File: src/rtl/spi_counter_tx.sv
// spi_counter_tx: free-running up/down counter that sends its value over a
// 3-wire SPI master link (cs, sclk, sdo) once per frame, MSB first, then steps.
// Optional build macro SPI_COUNTER_PARITY_EN appends an even-parity bit to
// every frame (frame length WIDTH+1 bits instead of WIDTH).
module spi_counter_tx #(
  parameter int unsigned WIDTH   = 16,
  parameter int unsigned CLK_DIV = 4,
  parameter int unsigned GAP     = 8,
  parameter bit          CPOL    = 1'b0
) (
  input  logic             clk,
  input  logic             rst_n,
  input  logic             enable,
  input  logic             up_down,
  input  logic             load,
  input  logic [WIDTH-1:0] load_val,
  output logic [WIDTH-1:0] count,
  output logic             cs,
  output logic             sclk,
  output logic             sdo,
  output logic             busy,
  output logic             frame_done
);

`ifdef SPI_COUNTER_PARITY_EN
  localparam int unsigned FRAME_N = WIDTH + 1;
`else
  localparam int unsigned FRAME_N = WIDTH;
`endif
  localparam int unsigned SH_W     = FRAME_N - 1;
  localparam int unsigned HALVES   = 2 * FRAME_N;
  localparam int unsigned HALF_W   = $clog2(HALVES);
  localparam int unsigned DIV_W    = (CLK_DIV > 1) ? $clog2(CLK_DIV) : 1;
  localparam int unsigned GAP_W    = (GAP > 1) ? $clog2(GAP) : 1;
  localparam int unsigned DIV_LAST = CLK_DIV - 1;
  localparam int unsigned GAP_LAST = (GAP > 0) ? GAP - 1 : 0;

  typedef enum logic [1:0] {
    ST_IDLE  = 2'd0,
    ST_SHIFT = 2'd1,
    ST_GAP   = 2'd2
  } state_t;

  state_t            state_q, state_d;
  logic [WIDTH-1:0]  count_q, count_d;
  logic [SH_W-1:0]   shreg_q, shreg_d;
  logic [DIV_W-1:0]  div_q, div_d;
  logic [HALF_W-1:0] half_q, half_d;
  logic [GAP_W-1:0]  gap_q, gap_d;
  logic              sclk_int_q, sclk_int_d;
  logic              cs_q, cs_d;
  logic              sdo_q, sdo_d;
  logic              busy_q, busy_d;
  logic              frame_done_q, frame_done_d;
  logic              step;
  logic [FRAME_N-1:0] frame_word;

  // Word transmitted for the current count: data, optionally followed by parity.
`ifdef SPI_COUNTER_PARITY_EN
  assign frame_word = {count_q, ^count_q};
`else
  assign frame_word = count_q;
`endif

  // State and datapath registers.
  always_ff @(posedge clk or negedge rst_n) begin
    if (!rst_n) begin
      state_q      <= ST_IDLE;
      count_q      <= '0;
      shreg_q      <= '0;
      div_q        <= '0;
      half_q       <= '0;
      gap_q        <= '0;
      sclk_int_q   <= 1'b0;
      cs_q         <= 1'b1;
      sdo_q        <= 1'b0;
      busy_q       <= 1'b0;
      frame_done_q <= 1'b0;
    end else begin
      state_q      <= state_d;
      count_q      <= count_d;
      shreg_q      <= shreg_d;
      div_q        <= div_d;
      half_q       <= half_d;
      gap_q        <= gap_d;
      sclk_int_q   <= sclk_int_d;
      cs_q         <= cs_d;
      sdo_q        <= sdo_d;
      busy_q       <= busy_d;
      frame_done_q <= frame_done_d;
    end
  end

  // Next-state logic: frame sequencing, SCLK generation and bit shifting.
  always_comb begin
    state_d      = state_q;
    shreg_d      = shreg_q;
    div_d        = div_q;
    half_d       = half_q;
    gap_d        = gap_q;
    sclk_int_d   = sclk_int_q;
    cs_d         = cs_q;
    sdo_d        = sdo_q;
    busy_d       = busy_q;
    frame_done_d = 1'b0;
    step         = 1'b0;

    case (state_q)
      ST_IDLE: begin
        if (enable) begin
          // Snapshot the count; the frame in flight never sees later loads.
          state_d    = ST_SHIFT;
          sdo_d      = frame_word[FRAME_N-1];
          shreg_d    = frame_word[SH_W-1:0];
          cs_d       = 1'b0;
          busy_d     = 1'b1;
          div_d      = '0;
          half_d     = '0;
          sclk_int_d = 1'b0;
        end
      end

      ST_SHIFT: begin
        if (div_q == DIV_W'(DIV_LAST)) begin
          div_d = '0;
          if (sclk_int_q) begin
            sclk_int_d = 1'b0;
            if (half_q == HALF_W'(HALVES - 1)) begin
              // Last falling edge closes the frame and steps the counter.
              state_d      = (GAP == 0) ? ST_IDLE : ST_GAP;
              cs_d         = 1'b1;
              busy_d       = 1'b0;
              sdo_d        = 1'b0;
              frame_done_d = 1'b1;
              step         = 1'b1;
              gap_d        = '0;
            end else begin
              sdo_d   = shreg_q[SH_W-1];
              shreg_d = shreg_q << 1;
              half_d  = half_q + HALF_W'(1);
            end
          end else begin
            sclk_int_d = 1'b1;
            half_d     = half_q + HALF_W'(1);
          end
        end else begin
          div_d = div_q + DIV_W'(1);
        end
      end

      ST_GAP: begin
        if (gap_q == GAP_W'(GAP_LAST)) begin
          state_d = ST_IDLE;
        end else begin
          gap_d = gap_q + GAP_W'(1);
        end
      end

      default: begin
        state_d = ST_IDLE;
      end
    endcase
  end

  // Counter update: a load always beats the frame-end step.
  always_comb begin
    count_d = count_q;
    if (load) begin
      count_d = load_val;
    end else if (step) begin
      count_d = up_down ? (count_q + WIDTH'(1)) : (count_q - WIDTH'(1));
    end
  end

  assign count      = count_q;
  assign cs         = cs_q;
  assign sclk       = sclk_int_q ^ CPOL;
  assign sdo        = sdo_q;
  assign busy       = busy_q;
  assign frame_done = frame_done_q;

endmodule

File: config.mk
export PLATFORM = ihp-sg13g2
export DESIGN_NAME = spi_counter_tx
export DESIGN_NICKNAME = d
export VERILOG_FILES = /design/src/rtl/spi_counter_tx.sv
export SDC_FILE = /design/constraint.sdc
export NUM_CORES = 1
export LEC_CHECK = 0
export ABC_CLOCK_PERIOD_IN_PS = 2100
export CAP_MARGIN = 20
export CORE_UTILIZATION = 60
export DETAILED_ROUTE_END_ITERATION = 10
export DONT_BUFFER_PORTS = 1
export GPL_ROUTABILITY_DRIVEN = 0
export PLACE_DENSITY_LB_ADDON = 0.12
export SYNTH_ARGS = -nofsm -noshare
export SYNTH_HDL_FRONTEND = slang
export SYNTH_SLANG_ARGS = --single-unit
File: constraint.sdc
create_clock -name clk -period 2.1 [get_ports clk]
set_clock_uncertainty 0.15 [all_clocks]
set_input_delay 0.21 -clock clk [delete_from_list [all_inputs] [get_ports clk]]
set_output_delay 0.21 -clock clk [all_outputs]
set_load 0.005 [all_outputs]
---- Yosys cells after proc, flatten, opt, wreduce, memory -nomap -nowiden ----
Index checks and enable logic that the tools add are counted.
operators by class
  add/sub/neg operators ................... 5
  equality and inequality tests ........... 13
  mux-type cells .......................... 49
  reductions and logical operators ........ 12
operators by type and width
  operator                                                              count
  15-bit 2-to-1 mux                                                     4
  16-bit 2-to-1 mux                                                     3
  15-bit one-hot mux with 2 select lines                                1
  5-bit 2-to-1 mux                                                      4
  5-bit AND reduction                                                   4
  1-bit 2-to-1 mux                                                      18
  16-bit by 1-bit adder with 16-bit output, second input constant       1
  16-bit by 1-bit subtractor with 16-bit output, second input constant  1
  2-bit 2-to-1 mux                                                      7
  2-bit inequality test, second input constant                          7
  3-bit 2-to-1 mux                                                      4
  5-bit one-hot mux with 2 select lines                                 1
  1-bit one-hot mux with 2 select lines                                 4
  4-bit AND reduction                                                   2
  2-bit one-hot mux with 3 select lines                                 1
  3-bit one-hot mux with 2 select lines                                 1
  2-bit nonzero test                                                    3
  5-bit by 1-bit adder with 5-bit output, second input constant         1
  5-bit equality test, second input constant                            1
  2-bit equality test, second input constant                            2
  2-bit one-hot mux with 2 select lines                                 1
  3-bit by 1-bit adder with 3-bit output, second input constant         1
  3-bit equality test, second input constant                            1
  3-bit inequality test, second input constant                          1
  5 further kinds                                                       5
word-level totals
  register bits ........................... 48
  output and inout bits ................... 21
  word-level logic and storage cells ...... 90

---- Longest topological paths before layout ----
Gate-level depths: netlist of the first run.
  depth after elaboration ................. 7
  depth in mapped cells ................... 9
  gate-level depth less buffers ........... 6

---- Least setup slack after synthesis of the first run ----
No wires, ideal clock.
  path type ............................... register to register
  start point ............................. register half_q[0]
  end point ............................... register shreg_q[3]
  setup time .............................. 0.122 ns
  data arrival time ....................... 1.117 ns
  data required time ...................... 1.828 ns
  slack ................................... 0.711 ns
  cell stages (with the launch flop) ...... 9
  clock period less this slack ............ 1.389 ns
  cells stage by stage .................... dfrbpq_1 and4_1 buf_2 a21oi_1 a21oi_1 or2_1 buf_2 buf_4 mux2_1
between the ends
  longest elaborated chain between the ends .. 3
ends and longest elaborated chain
  what                             RTL line  source
  start, declared                  48        logic [HALF_W-1:0] half_q, half_d;
  start signal, assigned           84        half_q <= half_d;
  5-bit equality test              128       if (half_q == HALF_W'(HALVES - 1)) begin
  2-bit inequality test (no line)  n/a
  5-bit AND reduction (no line)    n/a
  end signal, assigned             82        shreg_q <= shreg_d;
  end, declared                    46        logic [SH_W-1:0] shreg_q, shreg_d;
No other way between the ends.
A chain may end at the register's enable or synchronous reset.

---- Worst setup path in the final report of the first run ----
  start point ............................. register half_q[0]
  end point ............................... register count_q[0] (netlist: count[0])
between the ends
  longest elaborated chain between the ends .. 6
ends and longest elaborated chain
  what                          RTL line  source
  5-bit equality test           128
  1-bit 2-to-1 mux              128
  1-bit 2-to-1 mux              126       if (sclk_int_q) begin
  1-bit 2-to-1 mux              124       if (div_q == DIV_W'(DIV_LAST)) begin
  1-bit 2-to-1 mux              108       case (state_q)
  2-bit nonzero test (no line)  n/a
  end signal, assigned          81        count_q <= count_d;
  end, declared                 45        logic [WIDTH-1:0] count_q, count_d;
No other way between the ends.

==> run_results.csv, run 1 <==
group,metric,value,unit
final_layout,diodes,0,
cts,clock-root-buffer,"buf_4",
synthesis,yosys.area_share.xor_xnor,0.0436,
synthesis,ys_seq_area_frac,0.471,
final_layout,area_delta_synth_final,9.37,%
timing,max_clock_freq,514,MHz
routing,drc,0,
routing,drtAntennaViolNets,0,
floorplan,initial_core_util,0.633,
routing,vias,2189,
final_layout,n_fill_cell,370,
final_layout,stdcell_count,327,
place,port_buffers,0,
worst_setup_path,crit_arrival,1.92,ns
global_routing,grt_max_degree,49,
synthesis,muxShareOfSynthArea,0.131,
final_layout,mostFrequentLayoutCells,"dfrbpq_1 (48), o21ai_1 (38), mux2_1 (36)",
final_layout,multi_input_area,2410,sq um
synthesis,synth-simple-area-share,0.189,
floorplan,core,7890,sq um
global_routing,track_usage,0.0776,
floorplan,die_area,15900,sq um
timing,period_minus_slack,1.95,ns
synthesis,synth_comb_area_leader,"simple AND/OR/NAND/NOR gates",
flow_run,cap_violations,0,
worst_setup_path,crit_path_start,"half_q[0]",
worst_setup_path,worstPathRequired,2.08,ns
timing,finalHoldViolations,0,
power_and_ir_drop,power-per-cell-area,437,nW/um^2
place,dp_cells,287,
final_layout,drive_above_1_share,0.0398,
cts,htree_levels,3,
worst_setup_path,path_class,"register to register",
final_layout,final_common_cell,"dfrbpq_1",
power_and_ir_drop,p_leak,183,nW
global_routing,first_global_vias,2168,
place,postPlaceCellArea,4940,sq um
hold_path,holdPathEnd,"count[12]",
timing,maxSlewViolCount,0,
cts,cts_buffers,9,
final_layout,nNetsFinal,350,
timing,fin_crit_sh,0.927,
floorplan,nWellTaps,0,
cts,clock_latency,0.24,ns
worst_setup_path,r2r_cells,9,
routing,wl_metal2,4670,um
synthesis,synth_compound_area_frac,0.118,
routing,dr_wl_metal3,4130,um
routing,post_drt_wl_per_cell,27.6,um
timing,max_slew_margin,0.880,
final_layout,final_area,5460,sq um
worst_setup_path,worstSetupEndpointType,"register",
hold_path,min_path_type,"input port to register",
power_and_ir_drop,peakVddDrop,5.83,mV
synthesis,yosysWarningCount,1,
worst_setup_path,start_kind,"register",
synthesis,avgSynthCellArea,17.3,sq um
worst_setup_path,reg2reg_slack,0.15,ns
floorplan,die_h,126,um
routing,firstDrtPassIters,4,
floorplan,fp.dieW,126,um
synthesis,syn-num-nets,310,
outcome,status,"finished clean",
worst_setup_path,r2r_start,"half_q[0]",
routing,route.metal4.wl,208,um
global_routing,grt_antenna_before_repair,0,
cts,cts_tree,"built",
cts,cts.sinks,48,
routing,vias_per_cell,6.69,
floorplan,row_count,23,
synthesis,syn_inst,289,
routing,wirelength,9010,um
cts,cts_buffer_depth,2,
worst_setup_path,r2r-end,"count[0]",
worst_setup_path,crit_fanout,8,
timing,drv_fanout,0,
final_layout,regArea,2350,sq um
timing,worst_slew_pin_slew,0.300,ns
floorplan,ios,42,
synthesis,synth-seq-cells,48,
cts,postCtsSetupBuffers,0,
global_routing,grt_first_pass_wirelength,13600,um
hold_path,hold_path_depth,3,
global_routing,grt_remaining_overflow,0,
hold_path,hp-start,"load",
synthesis,synth.distinct_cells,30,
cts,clk_pin_slew_worst_paths,0.05,ns
timing,setup_violations,0,
place,dp_hpwl,6050,um
timing,hold_ws,0.0117,ns
routing,drtIter0Drc,116,
synthesis,syn_area,5000,sq um
-- area by class of cell --
| class | instances | share of cell area |
|---|---|---|
| sequential | 48 | 0.430 |
| timing repair buffer | 47 | 0.0927 |
| inverter | 12 | 0.0120 |
| clock buffer | 9 | 0.0239 |
| multi-input combinational | 211 | 0.441 |
-- what timing repair did --
action / CTS / global route
hold buffers: 18 / 0
gates resized for setup: 0 / 2
endpoints found under the hold margin: 64 / 0
endpoints found under the setup margin: 0 / 1
-- state kept, by name, summed over array words and instances (netlist names) --
signal,flops
cs,1
count,16
frame_done,1
gap_q,3
half_q,5
div_q,2
sclk,1
shreg_q,15
sdo,1
state_q,2
busy,1
-- per-stage QoR --
step           worst slack [ns]  setup TNS [ns]   util  total power, mW
2_1_floorplan             0.711               0      -             1.93
3_3_place_gp              0.463               0  0.626             1.98
3_5_place_dp              0.440               0  0.626             2.00
4_1_cts                  0.0760               0  0.680             2.38
5_1_grt                 -0.0114         -0.0114  0.693             2.49
6_report                  0.153               0  0.693             2.39
-- Yosys cell counts --
master    count  share of area
a221oi_1      1         0.0029
xnor2_1      11          0.032
o21ai_1      38          0.069
nand4_1       4         0.0087
a22oi_1       5          0.011
nor3_1        6          0.011
and3_1        5          0.013
nand2b_1      4         0.0073
inv_1        12          0.013
or4_1         4          0.012
buf_1         8          0.012
nand3b_1      3         0.0076
nor4_1        4         0.0087
and2_1        4         0.0073
nor2b_2       1         0.0025
and4_1        7          0.020
buf_4         4          0.012
nand3_1      10          0.018
or2_1         7          0.013
dfrbpq_1     48           0.47
or3_1         1         0.0025
buf_2         6          0.011
a21oi_1      14          0.025
nor3_2        1         0.0033
nand2_1      21          0.031
nor2b_1       3         0.0054
nor2_1       13          0.019
a21o_1        4          0.010
xor2_1        4          0.012
mux2_1       36           0.13
-- worst max path at each step --
stage / end / slack, ns / cells past startpoint
6_report: count[0] / 0.15 / 9
5_1_grt: count[0] / -0.01 / 9
4_1_cts: count[0] / 0.08 / 9
3_5_place_dp: shreg_q[6] / 0.44 / 6
3_3_place_gp: shreg_q[6] / 0.46 / 6
2_1_floorplan: shreg_q[3] / 0.71 / 8
-- layer usage --
metal   GRT usage  share of wire
Metal5          0              0
Metal4          0          0.023
Metal3      0.125           0.46
Metal2      0.193           0.52
-- logic make-up (layout without fill, tap and decap cells) --
kind of cell,Yosys count,after routing
mux,36,36
buf+inv,30,68
compound gates,62,62
flops,48,48
xor+xnor,15,15
simple gates,98,98
-- report_power, final --
group          internal [mW]  switching, mW  total, mW
combinational          0.236          0.158      0.394
sequential              1.50          0.133       1.64
clock                  0.158          0.199      0.357
-- critical path, cell delays in order (launching register included) --
cell	delay [ns]
dfrbpq_1	0.26
and4_2	0.26
nand4_1	0.12
buf_1	0.15
inv_1	0.08
buf_2	0.15
buf_1	0.11
xnor2_1	0.10
o21ai_1	0.07
dlygate4sd3_1	0.38
(Power assumes the default switching activity.)
==> inputs of run 2 (changes only) <==
CTS_CLUSTER_SIZE = 6   (was not set)
PLACE_DENSITY = 0.89   (was not set)
PLACE_DENSITY_LB_ADDON = not set   (was 0.12)
==> run_results.csv, run 2 (synthesized netlist as in run 1, its figures left out) <==
group,metric,value,unit
timing,worst_slew_pin_slew,0.289,ns
cts,clk_pin_slew_worst_paths,0.05,ns
cts,cts.sinks,48,
timing,maxSlewViolCount,0,
cts,htree_levels,3,
final_layout,drive_above_1_share,0.0338,
cts,clock-root-buffer,"buf_4",
timing,fin_setup_tns,0,ns
floorplan,ios,42,
place,dp_hpwl,6120,um
floorplan,initial_core_util,0.633,
worst_setup_path,start_kind,"register",
timing,finalHoldViolations,0,
hold_path,min_path_type,"input port to register",
final_layout,final_area,5450,sq um
flow_run,cap_violations,0,
global_routing,grt_max_degree,49,
global_routing,grt_first_pass_wirelength,14200,um
floorplan,fp.dieW,126,um
floorplan,die_h,126,um
place,postPlaceCellArea,4930,sq um
final_layout,nNetsFinal,348,
floorplan,nWellTaps,0,
global_routing,grt_remaining_overflow,0,
global_routing,track_usage,0.0805,
global_routing,grt_antenna_before_repair,0,
routing,drc,0,
worst_setup_path,path_class,"register to register",
final_layout,final_common_cell,"dfrbpq_1",
timing,setup_violations,0,
floorplan,row_count,23,
cts,clock_latency,0.23,ns
routing,vias_per_cell,6.87,
worst_setup_path,worstSetupEndpointType,"register",
cts,cts_tree,"built",
power_and_ir_drop,p_leak,187,nW
timing,rsz0062_at_grt,"no",
floorplan,core,7890,sq um
worst_setup_path,crit_arrival,1.89,ns
timing,max_slew_margin,0.885,
final_layout,area_delta_synth_final,9.01,%
global_routing,first_global_vias,2117,
cts,cts_buffers,9,
timing,period_minus_slack,1.92,ns
cts,cts_buffer_depth,2,
cts,cts_resized,0,
final_layout,largest_reg_flops,16,
routing,firstDrtPassIters,4,
worst_setup_path,reg2reg_slack,0.18,ns
routing,vias,2234,
floorplan,die_area,15900,sq um
final_layout,diodes,0,
routing,drtIter0Drc,114,
routing,drtAntennaViolNets,0,
power_and_ir_drop,power-per-cell-area,437,nW/um^2
timing,hold_ws,0.00750,ns
worst_setup_path,crit_fanout,8,
timing,drv_fanout,0,
final_layout,mostFrequentLayoutCells,"dfrbpq_1 (48), o21ai_1 (38), mux2_1 (36)",
power_and_ir_drop,peakVddDrop,4.47,mV
timing,fin_crit_sh,0.914,
place,port_buffers,0,
worst_setup_path,worstPathRequired,2.07,ns
routing,post_drt_wl_per_cell,28.1,um
final_layout,n_fill_cell,347,
routing,wirelength,9140,um
timing,max_clock_freq,521,MHz
outcome,status,"finished clean",
run 2: path summary, 6_finish.rpt:
path	start	end	cells past startpoint
max in group asynchronous	rst_n	shreg_q[4]	4
worst max-delay path	half_q[0]	count[1]	8
min in group asynchronous	rst_n	frame_done	2
worst min-delay path	load	count[15]	2
worst max register to register	half_q[0]	count[1]	8
worst min register to register	half_q[3]	half_q[3]	2
run 2: stage by stage:
step / std cells / setup slack, ns / utilization / power (mW)
6_report: 325 / 0.181 / 0.690 / 2.38
5_1_grt: 325 / 0.0156 / 0.690 / 2.49
4_1_cts: 313 / 0.161 / 0.679 / 2.37
3_5_place_dp: 286 / 0.448 / 0.625 / 2.00
3_3_place_gp: 286 / 0.517 / 0.625 / 1.98
2_1_floorplan: 289 / 0.711 / - / 1.93
run 2: where the power goes:
| group | internal, mW | switching [mW] |
|---|---|---|
| combinational | 0.235 | 0.162 |
| clock | 0.157 | 0.181 |
| sequential | 1.51 | 0.140 |
| total | 1.90 | 0.483 |
run 2: timing repair:
action | CTS | global route
hold buffers | 18 | 0
setup buffers | 0 | 0
endpoints found under the hold margin | 64 | 0
run 2: per-layer routing:
metal / share of wire / track usage / wire (um)
Metal5: 0 / 0 / 0
Metal4: 0.051 / 0 / 466
Metal3: 0.41 / 0.111 / 3780
Metal2: 0.54 / 0.225 / 4900
run 2: worst max-delay path: stages, from the launching register on:
cell and delay (ns):
dfrbpq_1 0.25, and4_1 0.26, nand4_1 0.17, buf_1 0.17, buf_1 0.14, a21oi_1 0.10
xnor2_1 0.11, o21ai_1 0.07, dlygate4sd3_1 0.39
run 2: final cells by class:
| class | instances | area, sq um | area share |
|---|---|---|---|
| Clock buffer | 9 | 131 | 0.0240 |
| Sequential cell | 48 | 2350 | 0.432 |
| Multi-Input combinational cell | 211 | 2410 | 0.442 |
| Timing Repair Buffer | 45 | 490 | 0.0900 |
| Inverter | 12 | 65.3 | 0.0120 |
==> inputs of run 3 (changes only) <==
CORE_MARGIN = 30   (was not set)
==> run_results.csv, run 3 (synthesized netlist as in run 1, its figures left out) <==
group,metric,value,unit
final_layout,area_delta_synth_final,9.19,%
place,pre_cts_slack,0.358,ns
floorplan,nWellTaps,0,
routing,firstDrtPassIters,4,
worst_setup_path,crit_slowest_cell,"dlygate4sd3_1",
timing,setup_violations,0,
global_routing,grt_max_degree,49,
worst_setup_path,crit_path_start,"half_q[0]",
global_routing,grt_antenna_before_repair,0,
worst_setup_path,crit_fanout,8,
worst_setup_path,crit_path_cell_trace,"and4_1 > nand4_1 > buf_1 > nor2_1 > xnor2_1 > o21ai_1 > dlygate4sd3_1",
routing,wirelength,10200,um
cts,cts_buffer_depth,2,
timing,worst_slew_pin_slew,0.310,ns
routing,drtAntennaViolNets,0,
worst_setup_path,crit_path_max_incr_delay,0.38,ns
routing,vias_per_cell,7.11,
worst_setup_path,path_class,"register to register",
cts,clock-root-buffer,"buf_4",
floorplan,die_area,22900,sq um
final_layout,mostFrequentLayoutCells,"dfrbpq_1 (48), o21ai_1 (38), mux2_1 (36)",
global_routing,track_usage,0.0565,
timing,fin_ws,0.300,ns
worst_setup_path,worstSetupEndpoint,"count[6]",
final_layout,largest_reg_flops,16,
worst_setup_path,worstSetupPathDepth,7,
worst_setup_path,r2r_cells,7,
timing,fin_crit_sh,0.857,
worst_setup_path,cpLargestDelayFamily,"simple AND/OR/NAND/NOR gates",
worst_setup_path,r2r_start,"half_q[0]",
worst_setup_path,reg2reg_slack,0.30,ns
cts,cts_buffers,9,
routing,drc,0,
final_layout,nNetsFinal,348,
final_layout,diodes,0,
worst_setup_path,start_kind,"register",
final_layout,final_util,0.663,
worst_setup_path,worstPathRequired,2.07,ns
final_layout,final_common_cell,"dfrbpq_1",
timing,max_slew_margin,0.876,
routing,post_drt_wl_per_cell,31.3,um
power_and_ir_drop,p_leak,212,nW
final_layout,drive_above_1_share,0.0338,
worst_setup_path,crit_arrival,1.77,ns
timing,drv_fanout,0,
hold_path,min_path_type,"input port to register",
global_routing,first_global_vias,2148,
floorplan,row_count,24,
cts,clk_pin_slew_worst_paths,0.05,ns
power_and_ir_drop,power-per-cell-area,441,nW/um^2
routing,drtIter0Drc,173,
global_routing,grt_first_pass_wirelength,14900,um
timing,max_clock_freq,556,MHz
routing,vias,2311,
place,dp_hpwl,6970,um
worst_setup_path,cp_num_buf_inv,2,
cts,cts_resized,0,
floorplan,initial_core_util,0.607,
floorplan,die_h,151,um
global_routing,grt_remaining_overflow,0,
cts,postCtsSetupBuffers,0,
timing,period_minus_slack,1.80,ns
outcome,status,"finished clean",
place,port_buffers,0,
timing,rsz0062_at_grt,"no",
cts,clock_latency,0.23,ns
flow_run,cap_violations,0,
power_and_ir_drop,peakVddDrop,2.74,mV
floorplan,ios,42,
cts,cts.sinks,48,
timing,fin_setup_tns,0,ns
timing,maxSlewViolCount,0,
floorplan,core,8230,sq um
floorplan,fp.dieW,151,um
worst_setup_path,worstSetupEndpointType,"register",
cts,htree_levels,3,
cts,postCtsHoldBufs,19,
timing,finalHoldViolations,0,
cts,cts_tree,"built",
worst_setup_path,r2r-end,"count[6]",
[run 3: layer usage]
layer | global-route usage | wire [um]
Metal2 | 0.152 | 5600
Metal3 | 0.0806 | 4150
Metal4 | 0.00194 | 417
Metal5 | 0 | 18
[run 3: cell type report]
| cell class | instances | area, sq um |
|---|---|---|
| clock buffers | 9 | 131 |
| fillers | 363 | 2780 |
| repair buffers | 45 | 499 |
| multi-input cells | 211 | 2410 |
| flip-flops and latches | 48 | 2350 |
| inverters | 12 | 65.3 |
[run 3: power breakdown]
part	internal (mW)	switching, mW
registers	1.50	0.138
clock network	0.158	0.195
logic	0.236	0.172
total	1.90	0.505
[run 3: how the worst min path moves through the flow]
stage / startpoint / to / slack (ns) / cells after the start
after floorplan: shreg_q[10] / shreg_q[10] / 0.11 / 2
after global placement: shreg_q[10] / shreg_q[10] / 0.12 / 2
after detailed placement: shreg_q[10] / shreg_q[10] / 0.13 / 2
after CTS: load / count[12] / 0.01 / 3
after global routing: load / count[12] / 0.01 / 3
final: load / count[12] / 0.02 / 3
[run 3: per-stage QoR]
stage               instance area [sq um]  instances  power [mW]  hold WS (ns)
floorplan                            5000        289        1.93         0.113
global placement                     4930        286        1.98         0.122
detailed placement                   4930        286        2.01         0.126
CTS                                  5370        314        2.39        0.0131
global route                         5450        325        2.49        0.0103
finish                               5450        325        2.40        0.0190
[run 3: worst min-delay path: stages]
cell	delay [ns]
nor2b_1	0.03
nand3_1	0.04
nand3b_1	0.07
